[src/rtl/fila_pedidos.sv]
// fila_pedidos: debounced order queue that launches coffee brews and counts completed ones
module fila_pedidos #(
    parameter int DEBOUNCE_CYCLES = 4,
    parameter int MAX_PEDIDOS     = 7,
    parameter int TIMEOUT_CYCLES  = 16
) (
    input  logic       clk,
    input  logic       rst_n,
    input  logic       botao,
    input  logic       cancelar,
    input  logic [3:0] state,
    output logic       start,
    output logic [2:0] pendentes,
    output logic       cheio,
    output logic [7:0] servidos,
    output logic       erro_timeout
);
    localparam int DW = $clog2(DEBOUNCE_CYCLES + 1);
    localparam int TW = $clog2(TIMEOUT_CYCLES + 1);
    localparam logic [2:0] MAX = 3'(MAX_PEDIDOS);

    typedef enum logic [1:0] {OCIOSO, DISPARO, AGUARDA_FIM} fsm_t;

    fsm_t          fsm, fsm_nxt;
    logic          sync1, sync2, nivel, nivel_d, pedido, lancar;
    logic          viu_extracao, viu_nxt, erro_nxt;
    logic [DW-1:0] deb_cnt;
    logic [TW-1:0] tmo_cnt, tmo_nxt;
    logic [2:0]    pend_nxt;
    logic [7:0]    serv_nxt;

    always_ff @(posedge clk or negedge rst_n) begin
        if (!rst_n) begin
            sync1   <= 1'b0;
            sync2   <= 1'b0;
            nivel   <= 1'b0;
            nivel_d <= 1'b0;
            deb_cnt <= '0;
        end else begin
            sync1   <= botao;
            sync2   <= sync1;
            nivel_d <= nivel;
            if (sync2 == nivel)
                deb_cnt <= '0;
            else if (deb_cnt == DW'(DEBOUNCE_CYCLES - 1)) begin
                nivel   <= sync2;
                deb_cnt <= '0;
            end else
                deb_cnt <= deb_cnt + 1'b1;
        end
    end

    assign pedido = nivel & ~nivel_d;

    always_comb begin
        fsm_nxt  = fsm;
        tmo_nxt  = tmo_cnt;
        viu_nxt  = viu_extracao;
        erro_nxt = erro_timeout;
        serv_nxt = servidos;
        lancar   = 1'b0;
        case (fsm)
            OCIOSO: begin
                tmo_nxt = '0;
                if (pendentes != 3'd0 && state == 4'd1 && !cancelar)
                    fsm_nxt = DISPARO;
            end
            DISPARO: begin
                tmo_nxt = tmo_cnt + 1'b1;
                // the machine has already started, so state 2 wins over cancelar
                if (state == 4'd2) begin
                    lancar  = 1'b1;
                    fsm_nxt = AGUARDA_FIM;
                end else if (cancelar)
                    fsm_nxt = OCIOSO;
                else if (tmo_nxt == TW'(TIMEOUT_CYCLES)) begin
                    erro_nxt = 1'b1;
                    fsm_nxt  = OCIOSO;
                end
            end
            AGUARDA_FIM: begin
                if (state == 4'd9)
                    viu_nxt = 1'b1;
                if (state == 4'd1) begin
                    fsm_nxt  = OCIOSO;
                    viu_nxt  = 1'b0;
                    serv_nxt = servidos + {7'd0, viu_extracao && servidos != 8'hFF};
                end
            end
            default: fsm_nxt = OCIOSO;
        endcase
        pend_nxt = cancelar                        ? 3'd0 :
                   (pedido && lancar)              ? pendentes :
                   (pedido && pendentes < MAX)     ? pendentes + 3'd1 :
                   lancar                          ? pendentes - 3'd1 : pendentes;
    end

    always_ff @(posedge clk or negedge rst_n) begin
        if (!rst_n) begin
            fsm          <= OCIOSO;
            start        <= 1'b0;
            tmo_cnt      <= '0;
            viu_extracao <= 1'b0;
            erro_timeout <= 1'b0;
            servidos     <= 8'd0;
            pendentes    <= 3'd0;
            cheio        <= 1'b0;
        end else begin
            fsm          <= fsm_nxt;
            start        <= fsm_nxt == DISPARO;
            tmo_cnt      <= tmo_nxt;
            viu_extracao <= viu_nxt;
            erro_timeout <= erro_nxt;
            servidos     <= serv_nxt;
            pendentes    <= pend_nxt;
            cheio        <= pend_nxt == MAX;
        end
    end
endmodule

[config.mk]
export PLATFORM = asap7
export DESIGN_NAME = fila_pedidos
export DESIGN_NICKNAME = d
export VERILOG_FILES = /design/src/rtl/fila_pedidos.sv
export SDC_FILE = /design/constraint.sdc
export NUM_CORES = 1
export LEC_CHECK = 0
export BUFFER_PORTS_ARGS = -buffer_cell BUFx2_ASAP7_75t_R
export CAP_MARGIN = 20
export CORE_MARGIN = 2.5
export CORE_UTILIZATION = 50
export CORNER = BC
export DETAILED_ROUTE_END_ITERATION = 8
export GPL_TIMING_DRIVEN = 1
export PLACE_DENSITY = 0.79
export SLEW_MARGIN = 25
export SYNTH_ARGS = -nofsm -noshare
export SYNTH_HDL_FRONTEND = slang
export SYNTH_SLANG_ARGS = --single-unit
[constraint.sdc]
# times in ps, capacitances in fF
create_clock -name clk -period 345 [get_ports clk]
set_input_delay 51.75 -clock clk [delete_from_list [all_inputs] [get_ports clk]]
set_output_delay 51.75 -clock clk [all_outputs]
set_load 1 [all_outputs]
Yosys cells after proc, flatten, opt, wreduce, memory -nomap -nowiden:

Cells that the tools add are included.

* add/subtract/negate cells: 5
* reductions and logical operators: 14
* mux-type cells: 17
* bitwise logic cells: 5
* order comparisons: 1
* eq/ne operators: 11

Operators with widths (count)
* 3-bit 2-to-1 mux: 6
* 2-bit 2-to-1 mux: 5
* 5-bit one-hot mux with 2 select lines: 1
* 8-bit by 1-bit adder with 8-bit output: 1
* 8-bit inequality test, second input constant: 1
* 3-bit by 1-bit adder with 3-bit output, second input constant: 2
* 2-bit one-hot mux with 3 select lines: 1
* 2-bit AND reduction: 3
* 5-bit by 1-bit adder with 5-bit output, second input constant: 1
* 5-bit == test, second input constant: 1
* 1-bit logical AND: 5
* 2-bit by 1-bit == test with 1-bit output, second input constant: 2
* 4-bit by 1-bit == test with 1-bit output, second input constant: 1
* 4-bit by 2-bit == test with 1-bit output, second input constant: 1
* 4-bit == test, second input constant: 1
* 1-bit 2-to-1 mux: 4
* 1-bit NOT: 4
* 4-bit AND reduction: 1
* 2-bit nonzero test: 2
* 3-bit by 2-bit == test with 1-bit output, second input constant: 1
* 3-bit == test, second input constant: 1
* 3-bit < comparator, second input constant: 1
* 3-bit nonzero test: 1
* 3-bit by 1-bit subtractor with 3-bit output, second input constant: 1
* other kinds (5): 5

* output and inout bits: 14
* register bits after elaboration: 29
* input bits: 8

Logic depth before layout (Yosys ltp):

* depth after elaboration: 8
* depth in mapped cells: 5
* gate-level depth less buffers: 5

Least setup slack after synthesis:

OpenSTA, ideal clock, no wires.

* path kind: register to register
* from: register start (netlist name)
* to: register servidos[2]
* arrival: 183.5 ps
* setup slack: 146.8 ps
* path buffers: 0
* cell stages (with the launch flop): 6
* path through: DFFASRHQNx1 -> INVx4 -> OR5x1 -> OR3x1 -> OR3x1 -> XNOR2x2

RTL lines
* to (signal assigned): line 114 `servidos <= serv_nxt;`
* to (decl): line 15 `output logic [7:0] servidos,`

==> run metrics <==
outcome finished, final reports clean; grt total ovfl 0; CP arrival 241 ps; Seq/Total Area, Yosys 0.508; maxcap violations 0; tightest hold margin 8.88 ps; beginning of the worst register-to-register path start; Clk Latency, worst-skew pair just under 40 ps; Setup Slack @ Placement 127 ps; total wire length 385 microns; reg2reg setup slack ~130 ps; Hold Path Class in2reg; CTS resizes 0; I/O pin total 22; initial core utilization 0.524; post-synthesis cell count between 100 and 150; most frequent cells in the layout 28 x DFFASRHQNx1, 28 x TIEHIx1, 25 x INVx1, 24 x BUFx2, 12 x OR3x1; kind of end point of the critical path flip-flop; required time of the critical path between 300 and 400 ps; diode count 0; reg2reg path depth 5; FF+latch count, synth 28; synthesis-to-finish area growth 20.0%; DRT iter0 DRCs 43; WS Path Type reg2reg; CP max FO 9; clk buf depth 2; H-tree levels 1; period utilization 0.623; IO Port Bufs 21; Peak Freq 4660 MHz; Final Core Density 0.628; count of different cell masters after synthesis 29; maximum vdd ir drop 3230 uV; Pre-Repair DR Iteration Count 2; Syn Std Cell Area 20.9 sq um; root buffer cell BUFx2; Final Slew Violations 0; CP Launch Type flip-flop; Final Skew 4.15 ps; Die ar. 131 sq um; total setup buffers inserted after CTS 0; CP Launch Point start; setup TNS 0 ps; Via Count 1412; GRT Resource Usage Total 0.0349; post-layout net count 199; post-route setup slack roughly 130 ps; slew margin rel. 0.704; PD cells slightly above 10000 mW/mm^2; CP endpoint servidos[2]; Yosys warning total 1; die height 11.5 microns; Final Power 0.253 mW; fin crit period 215 ps; number of placement rows 23; placer congestion estimate between 0.4 and 0.5; TritonCTS clock tree done; post-detail-place hpwl 306 microns; Clock Sinks 28; pin count of the biggest net entering global routing 29; routed len/inst 1.63 microns; # DRC 0; RSZ-0062 raised after global routing false; CTS Hold Bufs 0; global-route wire length before repair approximately 620 microns; vias in the first global route 1327; leak pwr 11.9 nW; fill cell count roughly 210; reg-to-reg endpoint servidos[2]; Worst-path clk slew 36 ps; Core Area between 30 and 40 sq um; post-DR vias/cell 5.98; CTS buffer count 3; Fin. Hold Viols 0; post-route ant nets 0; mean post-synth cell area 0.149 sq um; slew at the pin closest to its max-slew limit 94.6 ps; share of layout cells above drive strength 1 0.253; Die X 11.5 microns; Final setup viols 0
-- sequential cells by signal, indices dropped and copies added (netlist names) --
name,cells
viu_extracao,1
sync2,1
servidos,8
erro_timeout,1
fsm,1
pendentes,3
deb_cnt,3
cheio,1
nivel,1
nivel_d,1
tmo_cnt,5
start,1
sync1,1
-- synth_stat cells, drive strengths merged --
| library cell | count | share of area |
|---|---|---|
| XNOR2 | 5 | 0.040 |
| OA21 | 3 | 0.015 |
| TIEHI | 1 | 0.0021 |
| NOR3 | 1 | 0.0077 |
| OR4 | 4 | 0.020 |
| NAND3 | 1 | 0.0077 |
| OAI21 | 7 | 0.039 |
| AND3 | 6 | 0.025 |
| NOR2 | 7 | 0.029 |
| AO21 | 5 | 0.021 |
| OA211 | 3 | 0.017 |
| AND2 | 7 | 0.029 |
| INV | 26 | 0.057 |
| DFFASRHQN | 28 | 0.51 |
| XOR2 | 2 | 0.015 |
| OR3 | 12 | 0.050 |
| OAI22 | 1 | 0.0070 |
| OR5 | 3 | 0.017 |
| AOI21 | 5 | 0.028 |
| OR2 | 2 | 0.0084 |
| OA31 | 1 | 0.010 |
| AND5 | 1 | 0.0056 |
| MAJ | 1 | 0.0063 |
| NAND2 | 4 | 0.017 |
| BUF | 2 | 0.0077 |
| AO32 | 2 | 0.011 |
-- kinds of logic (layout without fill, tap and decap cells) --
group,count (synthesis),after routing,share of synthesized area
AND/OR/NAND/NOR,48,48,0.216
flip-flops,28,28,0.508
buffers and inverters,28,51,0.0642
AO/OA/AOI/OAI,27,27,0.148
XOR/XNOR,7,7,0.0551
adder cells (fa/ha/maj),1,1,0.00628
other,1,28,0.00209
-- per-layer routing --
metal / wire length (microns) / global-route usage / vias to the layer above
M5: 17 / 0.0113 / 0
M6: 0 / 0 / 0
M4: 33 / 0.0129 / 20
M3: 215 / 0.0789 / 85
M1: - / - / 536
M7: 0 / 0 / -
M2: 118 / 0.0645 / 771
-- metrics by stage --
step                      area, sq um  std cells
after detailed placement         24.8        232
final                            25.1        236
after floorplan                  22.1        167
after global placement           24.8        232
after CTS                        25.1        236
after global routing             25.1        236
-- how the worst min path moves through the flow --
stage               start     to  slack (ps)  depth (start not counted)
finish              botao  sync1           9                          1
floorplan           sync1  sync2          31                          1
global placement    sync1  sync2          33                          1
CTS                 botao  sync1           9                          1
global route        botao  sync1           6                          1
detailed placement  sync1  sync2          32                          1
-- layout make-up --
cell class | count | area, sq um | area share
Clock buffer | 3 | 0.219 | 0.00872
Clock inverter | 1 | 0.0729 | 0.00291
Inverter | 26 | 1.18 | 0.0471
Multi-Input combinational cell | 83 | 8.89 | 0.355
Sequential cell | 28 | 10.6 | 0.423
Tap cell | 46 | 1.34 | 0.0535
Tie cell | 28 | 1.22 | 0.0488
Timing Repair Buffer | 21 | 1.53 | 0.0610
-- power by group --
group / leakage [nW] / switching [mW] / internal, mW
sequential: 3.07 / 0.0171 / 0.107
clock: 0.179 / 0.0377 / 0.0138
combinational: 8.61 / 0.0387 / 0.0392
total: 11.9 / 0.0934 / 0.159
-- critical path, stage by stage (launching register included) --
cell         delay (ps)
DFFASRHQNx1          66
INVx4                14
OR5x1                40
OR3x1                32
OR3x1                27
XNOR2x2              22
Note: power is estimated with default switching activity, not from simulation.
